## config.mk

```make
export PLATFORM = ihp-sg13g2
export DESIGN_NAME = prometheus_fx3_mode_sched
export DESIGN_NICKNAME = d
export VERILOG_FILES = /design/src/rtl/prometheus_fx3_mode_sched.sv
export SDC_FILE = /design/constraint.sdc
export NUM_CORES = 1
export LEC_CHECK = 0
export BUFFER_PORTS_ARGS = -buffer_cell sg13g2_buf_2
export CORE_MARGIN = 20
export CORE_UTILIZATION = 35
export CTS_CLUSTER_SIZE = 5
export DETAILED_ROUTE_END_ITERATION = 10
export GPL_TIMING_DRIVEN = 0
export PLACE_DENSITY = 0.62
export SLEW_MARGIN = 10
export SYNTH_ARGS = -nofsm -noshare
export SYNTH_HDL_FRONTEND = slang
export SYNTH_SLANG_ARGS = --single-unit
export TNS_END_PERCENT = 10
```

## constraint.sdc

```tcl
create_clock -name clk_100 -period 1.85 [get_ports clk_100]
set_input_delay 0.37 -clock clk_100 [delete_from_list [all_inputs] [get_ports clk_100]]
set_output_delay 0.37 -clock clk_100 [all_outputs]
set_load 0.02 [all_outputs]
```

## src/rtl/prometheus_fx3_mode_sched.sv

```systemverilog
// prometheus_fx3_mode_sched: shares the FX3 slave-FIFO GPIF bus between the
// stream-in and stream-out engines with setup, drain and turnaround phases.
module prometheus_fx3_mode_sched #(
    parameter int unsigned ADDR_SETUP  = 2,
    parameter int unsigned TURNAROUND  = 3,
    parameter int unsigned ACT_TIMEOUT = 64,
    parameter logic [1:0]  IN_ADDR     = 2'b00,
    parameter logic [1:0]  OUT_ADDR    = 2'b11
) (
    input  logic       clk_100,
    input  logic       rst_n,
    input  logic       i_stream_in_en,
    input  logic       i_stream_out_en,
    input  logic       i_gpif_wr_rdy_d,
    input  logic       i_gpif_rd_rdy_d,
    input  logic       i_stream_in_we_n,
    input  logic       i_stream_out_re_n,
    input  logic       i_stream_out_oe_n,
    output logic       o_stream_in_mode_selected,
    output logic       o_stream_out_mode_selected,
    output logic [1:0] o_gpif_addr,
    output logic       o_gpif_we_n,
    output logic       o_gpif_re_n,
    output logic       o_gpif_oe_n,
    output logic       o_busy,
    output logic       o_strobe_err
);

    localparam logic [3:0] SETUP_LAST = 4'(ADDR_SETUP - 1);
    localparam logic [3:0] TA_LAST    = 4'(TURNAROUND);
    localparam logic [7:0] ACT_LAST   = 8'(ACT_TIMEOUT - 1);

    typedef enum logic [1:0] {
        S_IDLE,
        S_SETUP,
        S_GRANT,
        S_DRAIN
    } state_t;

    state_t     state;
    logic       owner_out;
    logic       last_out;
    logic       seen_active;
    logic       viol_q;
    logic [3:0] cnt;
    logic [7:0] act_cnt;

    logic req_in;
    logic req_out;
    logic pick_out;
    logic in_own;
    logic out_own;
    logic own_low;
    logic own_en;
    logic grant_done;
    logic viol;

    assign req_in   = i_stream_in_en & i_gpif_wr_rdy_d;
    assign req_out  = i_stream_out_en & i_gpif_rd_rdy_d;
    // On a tie the engine that did not own the previous tenure wins.
    assign pick_out = (req_in & req_out) ? ~last_out : req_out;

    assign in_own  = (state != S_IDLE) & ~owner_out;
    assign out_own = (state != S_IDLE) & owner_out;

    assign own_low = owner_out ? (~i_stream_out_re_n | ~i_stream_out_oe_n)
                               : ~i_stream_in_we_n;
    assign own_en  = owner_out ? i_stream_out_en : i_stream_in_en;

    assign grant_done = (seen_active & ~own_low)
                      | ~own_en
                      | (~seen_active & (act_cnt == ACT_LAST));

    assign viol = (~in_own & ~i_stream_in_we_n)
                | (~out_own & (~i_stream_out_re_n | ~i_stream_out_oe_n));

    assign o_gpif_we_n = in_own  ? i_stream_in_we_n  : 1'b1;
    assign o_gpif_re_n = out_own ? i_stream_out_re_n : 1'b1;
    assign o_gpif_oe_n = out_own ? i_stream_out_oe_n : 1'b1;
    assign o_busy      = (state != S_IDLE);

    // Tenure sequencer: arbitrate, address setup, grant, drain/turnaround.
    always_ff @(posedge clk_100 or negedge rst_n) begin
        if (!rst_n) begin
            state                      <= S_IDLE;
            owner_out                  <= 1'b0;
            last_out                   <= 1'b1;
            seen_active                <= 1'b0;
            cnt                        <= 4'd0;
            act_cnt                    <= 8'd0;
            o_gpif_addr                <= IN_ADDR;
            o_stream_in_mode_selected  <= 1'b0;
            o_stream_out_mode_selected <= 1'b0;
        end else begin
            unique case (state)
                S_IDLE: begin
                    if (req_in | req_out) begin
                        owner_out   <= pick_out;
                        o_gpif_addr <= pick_out ? OUT_ADDR : IN_ADDR;
                        cnt         <= 4'd0;
                        state       <= S_SETUP;
                    end
                end
                S_SETUP: begin
                    if (cnt == SETUP_LAST) begin
                        act_cnt                    <= 8'd0;
                        seen_active                <= 1'b0;
                        o_stream_in_mode_selected  <= ~owner_out;
                        o_stream_out_mode_selected <= owner_out;
                        state                      <= S_GRANT;
                    end else begin
                        cnt <= cnt + 4'd1;
                    end
                end
                S_GRANT: begin
                    seen_active <= seen_active | own_low;
                    if (act_cnt != ACT_LAST) begin
                        act_cnt <= act_cnt + 8'd1;
                    end
                    if (grant_done) begin
                        o_stream_in_mode_selected  <= 1'b0;
                        o_stream_out_mode_selected <= 1'b0;
                        cnt                        <= 4'd0;
                        state                      <= S_DRAIN;
                    end
                end
                S_DRAIN: begin
                    if (own_low) begin
                        cnt <= 4'd0;
                    end else if (cnt == TA_LAST) begin
                        last_out <= owner_out;
                        state    <= S_IDLE;
                    end else begin
                        cnt <= cnt + 4'd1;
                    end
                end
                default: state <= S_IDLE;
            endcase
        end
    end

    // Pulse once at the onset of any strobe driven by a non-owner.
    always_ff @(posedge clk_100 or negedge rst_n) begin
        if (!rst_n) begin
            viol_q       <= 1'b0;
            o_strobe_err <= 1'b0;
        end else begin
            viol_q       <= viol;
            o_strobe_err <= viol & ~viol_q;
        end
    end

endmodule

```

==> results.toml, run 1 <==
[global_route]
overflow = 0
grt_max_degree = 9
grt_first_pass_wirelength_mm = 6.73
grt_pass1_vias = 1076
grt_use_total_pct = 4.35
antenna_found_initial = 0

[sta]
timing.max_slew.rel_slack_pct = 88.4
report.final.setup_viol = 0
fanout_violations = 0
transition_at_the_pin_with_the_smallest_max_transition_slack_ns = 0.291
fin_skew_ns = 0.00806
timing.fmax_mhz = 656
min_period_over_period_pct = 82.4
fin_crit_ns = 1.52
final_hold_vio_count = 0
timing.final.max_slew_violations = 0
fin_setup_tns_ns = 0
rsz_0062_raised_after_global_routing = "no"

[clocking]
cts_buffers = 5
clock_root_cell = "sg13g2_buf_4"
clkSlewWorstSetupHoldPaths_ns = 0.04
clkLatencyLatePin_ns = 0.19
holdBufCountCts = 0
tritoncts_clock_tree = "done"
cts_htree_levels = 2
cts_resized = 0
clock-sinks = 21
clk_path_buf_depth = 2
postCtsSetupRepairBufs = 0

[cells_and_area]
postLayoutCellArea_um2 = 2430
nNetsFinal = 178
layout_commonest_cell = "sg13g2_dfrbpq_1"
insertedDiodeCount = 0
mostFrequentLayoutCells = "21 x sg13g2_dfrbpq_1, 18 x sg13g2_o21ai_1, 17 x sg13g2_buf_2"
area_growth_syn_to_layout_pct = 13.7
n_fill_cell = 373
drive_above_1_share_pct = 14.7
final_util_pct = 43.6

[route]
vias_per_cell = 6.15
drtPass1Iterations = 4
route.detailed.wl_per_inst_um = 23.7
drt_wl_total_mm = 4.04
drt.antenna.violating_nets = 0
detailroute.wirelength.metal4_um = 140
route.detailed.drc = 0
routed-via-count = 1046
dr.first_iter.drc_count = 134
routedLengthmetal2_mm = 2.37
metal3_wirelength_mm = 1.52

[pwr]
ir_worst_vdd_uv = 3760
share_clk_of_total_power_pct = 13.3
internal_uw = 1130
power.density_cell_area_nw_per_um2 = 662
leakagePower_uw = 0.203
comb_power_share_pct = 32.5
switching_power_uw = 484
sw_frac_of_total_pct = 30.1
power_frac_seq_pct = 54.1

[floorplanning]
design.portCount = 18
floorplan.initialDensity_pct = 38.3
core_area_um2 = 5580
num_rows = 19
die_y_um = 118
fp.dieArea_um2 = 14000
nWellTaps = 0
die_x_um = 118

[worst_setup_path]
critPathMaxFanout = 8
critPathCaptureType = "flop"
critPathRequiredTime_ns = 1.93
worst_setup_path_start_kind = "flop"
worst_setup_path_class = "flop to flop"
cp_cell_sequence = "buf_4 -> buf_1 -> mux2_1 -> and3_1 -> a221oi_1 -> o21ai_1 -> a21o_1"
worst_ep_arrival_time_ns = 1.60
slowest_stage = "sg13g2_a221oi_1"
stage_delay_of_the_slowest_cell_on_the_critical_path_ns = 0.28

[yosys]
postSynthRegisterBits = 21
syn-num-nets = 147
yosysWarningCount = 1
synth.lib_cells_used.distinct = 25
post_synthesis_cell_area_um2 = 2140
synthesis.instances = 138
synth_area_per_cell_um2 = 15.5
synth.yosys.seq_area_share_pct = 48.1

[placed_design]
placement.cell_area_um2 = 2340
dpl.hpwl_mm = 3.07
numPortBuffers = 17
finalWeightedCongestion = 0.464

[worst_hold_path]
hold_class = "flop to flop"

[run_status]
status = "finished, final reports clean"

[job]
cap_viol_max_count = 0
## through the flow
stage / total power [uW] / hold slack, ns / cells / setup slack, ns
2_1_floorplan: 1230 / 0.214 / 138 / 0.701
3_3_place_gp: 1370 / 0.222 / 155 / 0.458
3_5_place_dp: 1410 / 0.221 / 162 / 0.301
4_1_cts: 1630 / 0.233 / 170 / 0.289
5_1_grt: 1720 / 0.247 / 170 / 0.157
6_report: 1610 / 0.230 / 170 / 0.325
## layout make-up
cell class                      instances  area [um^2]  area share [%]
Buffer                                  7         65.3            2.68
Timing Repair Buffer                   24          205            8.43
Clock inverter                          3         16.3           0.671
Inverter                                5         27.2            1.12
Clock buffer                            5         72.6            2.98
Sequential cell                        21         1030            42.3
Multi-Input combinational cell        105         1020            41.8
## synthesized netlist by cell type
| library cell | count | area (um^2) |
|---|---|---|
| sg13g2_dfrbpq_1 | 21 | 1030 |
| sg13g2_nand2b_1 | 3 | 27.2 |
| sg13g2_nand4_1 | 2 | 21.8 |
| sg13g2_nor2b_1 | 2 | 18.1 |
| sg13g2_o21ai_1 | 18 | 163 |
| sg13g2_and3_1 | 5 | 63.5 |
| sg13g2_or4_1 | 1 | 14.5 |
| sg13g2_and2_1 | 6 | 54.4 |
| sg13g2_xnor2_1 | 1 | 14.5 |
| sg13g2_nor3_1 | 1 | 9.07 |
| sg13g2_xor2_1 | 2 | 29.0 |
| sg13g2_nor2_1 | 12 | 87.1 |
| sg13g2_nand2_1 | 15 | 109 |
| sg13g2_a221oi_1 | 4 | 58.1 |
| sg13g2_nand3_1 | 11 | 99.8 |
| sg13g2_inv_1 | 5 | 27.2 |
| sg13g2_or3_1 | 1 | 12.7 |
| sg13g2_or2_1 | 6 | 54.4 |
| sg13g2_mux2_1 | 1 | 18.1 |
| sg13g2_buf_1 | 5 | 36.3 |
| sg13g2_a21o_1 | 4 | 50.8 |
| sg13g2_buf_4 | 2 | 29.0 |
| sg13g2_or3_2 | 1 | 14.5 |
| sg13g2_and4_1 | 3 | 43.5 |
| sg13g2_a21oi_1 | 6 | 54.4 |
## final timing paths
path                                       startpoint                endpoint  slack [ns]  depth (start not counted)
setup / recovery           o_gpif_addr[0]$_DFFE_PN0P_      cnt[3]$_DFFE_PN0P_        0.33                          7
min in group asynchronous                       rst_n    state[0]$_DFFE_PN0P_        0.46                          2
hold / removal                       viol_q$_DFF_PN0_  o_strobe_err$_DFF_PN0_        0.23                          1
max in group asynchronous                       rst_n      cnt[3]$_DFFE_PN0P_        1.08                          3
hold reg to reg                      viol_q$_DFF_PN0_  o_strobe_err$_DFF_PN0_        0.23                          1
setup reg to reg           o_gpif_addr[0]$_DFFE_PN0P_      cnt[3]$_DFFE_PN0P_        0.33                          7
## sequential cells by signal (all words and copies together), names as in the netlist
name and cells:
o_strobe_err 1, viol_q 1, last_out 1, seen_active 1, o_stream_in_mode_selected 1, o_gpif_addr 1
o_stream_out_mode_selected 1, state 2, cnt 4, act_cnt 8
## power by group through the flow
stage	registers, uW	logic [uW]	clock network (uW)
floorplan	876	357	0
global placement	875	495	0
detailed placement	880	527	0
CTS	872	531	223
global route	884	597	240
finish	872	524	215
## routing by layer
metal | GRT usage, % | vias up | part of all wire, %
Metal5 | 0 | - | 0
Metal4 | 0.204 | 0 | 3.5
Metal3 | 5.81 | 24 | 38
Metal2 | 12.3 | 462 | 59
Metal1 | - | 560 | -
## worst max-delay path, delay by kind of cell, from the launching register on
kind | cells | cell delay [ns]
AO/OA/AOI/OAI | 3 | 0.64
multiplexers | 1 | 0.22
buffers and inverters | 2 | 0.26
flip-flops | 1 | 0.20
AND/OR/NAND/NOR | 1 | 0.10
## cells by family (layout without fill, tap and decap cells)
| logic type | Yosys count | after routing | synth area share [%] |
|---|---|---|---|
| AOI/OAI and AO/OA | 32 | 32 | 15.3 |
| xor gates and xnor gates | 3 | 3 | 2.04 |
| buffers and inverters | 12 | 44 | 4.33 |
| DFF | 21 | 21 | 48.1 |
| muxes | 1 | 1 | 0.848 |
| and+or+nand+nor | 69 | 69 | 29.4 |
(Power assumes the default switching activity.)
==> run 2, diff against run 1 <==
Clock period 1.85 ns to 1.5 ns, I/O delays scaled along.
==> run 2 against run 1 <==
Via count grew 1.8%. Hold slack is essentially flat. Power increased by 25%. Count of clock-buffer cells in the layout unchanged. First-iteration DRC count fell by 37%. Core utilization grew 0.52 points. Setup slack worse by 0.20 ns. Register-to-register slack worse by 0.16 ns. Global-route usage is essentially flat.
==> results.toml, run 2 (synthesized netlist as in run 1, its figures left out) <==
[pwr]
power.density_cell_area_nw_per_um2 = 819
leakagePower_uw = 0.202
totalPowerFinal_uw = 2020
ir_worst_vdd_uv = 5060

[floorplanning]
core_area_um2 = 5580
design.portCount = 18
num_rows = 19
floorplan.initialDensity_pct = 38.3
die_y_um = 118
die_x_um = 118
fp.dieArea_um2 = 14000
nWellTaps = 0

[cells_and_area]
area_growth_syn_to_layout_pct = 15.1
largest_register_ffs = 8
insertedDiodeCount = 0
layout_commonest_cell = "sg13g2_dfrbpq_1"
nNetsFinal = 180
drive_above_1_share_pct = 16.9
top_register = "act_cnt"
mostFrequentLayoutCells = "21 x sg13g2_dfrbpq_1, 19 x sg13g2_buf_2, 18 x sg13g2_o21ai_1"
final_util_pct = 44.1
largest_registers = "act_cnt: 8 flops, cnt: 4 flops, state: 2 flops"

[global_route]
antenna_found_initial = 0
grt_first_pass_wirelength_mm = 6.75
metal4_capacity_usage_during_global_routing_pct = 0.204
globalRoute.busiestLayer = "Metal2"
grt_util_metal3_pct = 5.83
overflow = 0
grt_util_metal2_pct = 12.3
grt_max_degree = 9
grt_pass1_vias = 1079
grt_use_total_pct = 4.36

[clocking]
clkSlewWorstSetupHoldPaths_ns = 0.04
cts_htree_levels = 2
cts_buffers = 5
clkLatencyLatePin_ns = 0.19
clock-sinks = 21
clk_path_buf_depth = 2
tritoncts_clock_tree = "done"
clock_root_cell = "sg13g2_buf_4"

[worst_setup_path]
startpoint = "state[0]$_DFFE_PN0P_"
worst_ep_arrival_time_ns = 1.07
slowest_stage = "sg13g2_dfrbpq_1"
r2r_end = "cnt[1]$_DFFE_PN0P_"
cp_cell_sequence = "buf_4 -> buf_1 -> or2_1 -> buf_2 -> nand2_1 -> or2_1 -> buf_2"
reg2reg_slack_ns = 0.17
critPathMaxFanout = 8
critPathRequiredTime_ns = 1.20
stage_delay_of_the_slowest_cell_on_the_critical_path_ns = 0.18
worst_setup_path_class = "flop to output port"
rr_worst_depth = 8
timing.critical_path.to = "o_gpif_re_n"
rr_startpoint = "o_gpif_addr[0]$_DFFE_PN0P_"
worst_setup_path_start_kind = "flop"
critPathCaptureType = "output port"

[placed_design]
finalWeightedCongestion = 0.464
numPortBuffers = 17
dpl.hpwl_mm = 3.07
pre_cts_ws_ns = -0.0490

[sta]
fin_skew_ns = 0.00800
fanout_violations = 0
timing.max_slew.rel_slack_pct = 89.2
report.final.setup_viol = 0
rsz_0062_raised_after_global_routing = "no"
timing.fmax_mhz = 728
fin_crit_ns = 1.37
min_period_over_period_pct = 91.6
worst_hold_slack_after_final_layout_ns = 0.230
timing.final.max_slew_violations = 0
layout_setup_ws_ns = 0.127
transition_at_the_pin_with_the_smallest_max_transition_slack_ns = 0.271
final_hold_vio_count = 0

[route]
drtPass1Iterations = 4
routed-via-count = 1065
route.detailed.drc = 0
dr.first_iter.drc_count = 85
drt.antenna.violating_nets = 0
drt_wl_total_mm = 4.07
route.detailed.wl_per_inst_um = 23.7
vias_per_cell = 6.19

[worst_hold_path]
hold_class = "flop to flop"

[job]
cap_viol_max_count = 0

[run_status]
status = "finished, final reports clean"
[run 2: cell count changes in the layout (fill, tap and decap cells not counted)]
cell / previous run / this run
sg13g2_buf_1: 12 / 11
sg13g2_buf_2: 17 / 19
sg13g2_buf_4: 7 / 8
sg13g2_nor2_1: 12 / 11
sg13g2_nor2_2: 0 / 1
[run 2: power by group]
| group | switching [uW] | internal, uW |
|---|---|---|
| clock | 136 | 129 |
| sequential | 81.1 | 994 |
| combinational | 389 | 287 |
| total | 606 | 1410 |
[run 2: layout make-up]
| class | count | area [um^2] |
|---|---|---|
| Fill cell | 369 | 3120 |
| Sequential cell | 21 | 1030 |
| Multi-Input combinational cell | 105 | 1020 |
| Timing Repair Buffer | 26 | 229 |
| Clock buffer | 5 | 72.6 |
| Buffer | 7 | 67.1 |
| Inverter | 5 | 27.2 |
| Clock inverter | 3 | 16.3 |
[run 2: worst min-delay path by stage]
stage                                   to  cells past startpoint              from  slack [ns]
detailed placement  o_strobe_err$_DFF_PN0_                      1  viol_q$_DFF_PN0_        0.22
CTS                 o_strobe_err$_DFF_PN0_                      1  viol_q$_DFF_PN0_        0.23
global route        o_strobe_err$_DFF_PN0_                      1  viol_q$_DFF_PN0_        0.25
floorplan           o_strobe_err$_DFF_PN0_                      1  viol_q$_DFF_PN0_        0.21
global placement    o_strobe_err$_DFF_PN0_                      1  viol_q$_DFF_PN0_        0.22
finish              o_strobe_err$_DFF_PN0_                      1  viol_q$_DFF_PN0_        0.23
[run 2: critical path: cells and delay by family, from the launching register on]
family	cells	cell delay (ns)
buffers and inverters	4	0.41
DFF	1	0.18
and+or+nand+nor	3	0.29
[run 2: stage by stage]
step | setup TNS [ns] | instances | cell area (um^2)
finish | 0 | 172 | 2460
global route | 0 | 172 | 2460
CTS | 0 | 171 | 2440
detailed placement | -0.124 | 162 | 2340
global placement | 0 | 155 | 2290
floorplan | 0 | 138 | 2140
[run 2: repair_timing]
action | in CTS | in global routing
hold buffers | 0 | 0
gates resized for setup | 0 | 3
setup buffers | 1 | 1
endpoints found under the setup margin | 3 | 8
pin swaps | 1 | 1
[run 2: routing by layer]
metal,vias up,wire length (um)
Metal1,564,-
Metal2,466,2370
Metal3,33,1520
Metal4,2,172
Metal5,-,15
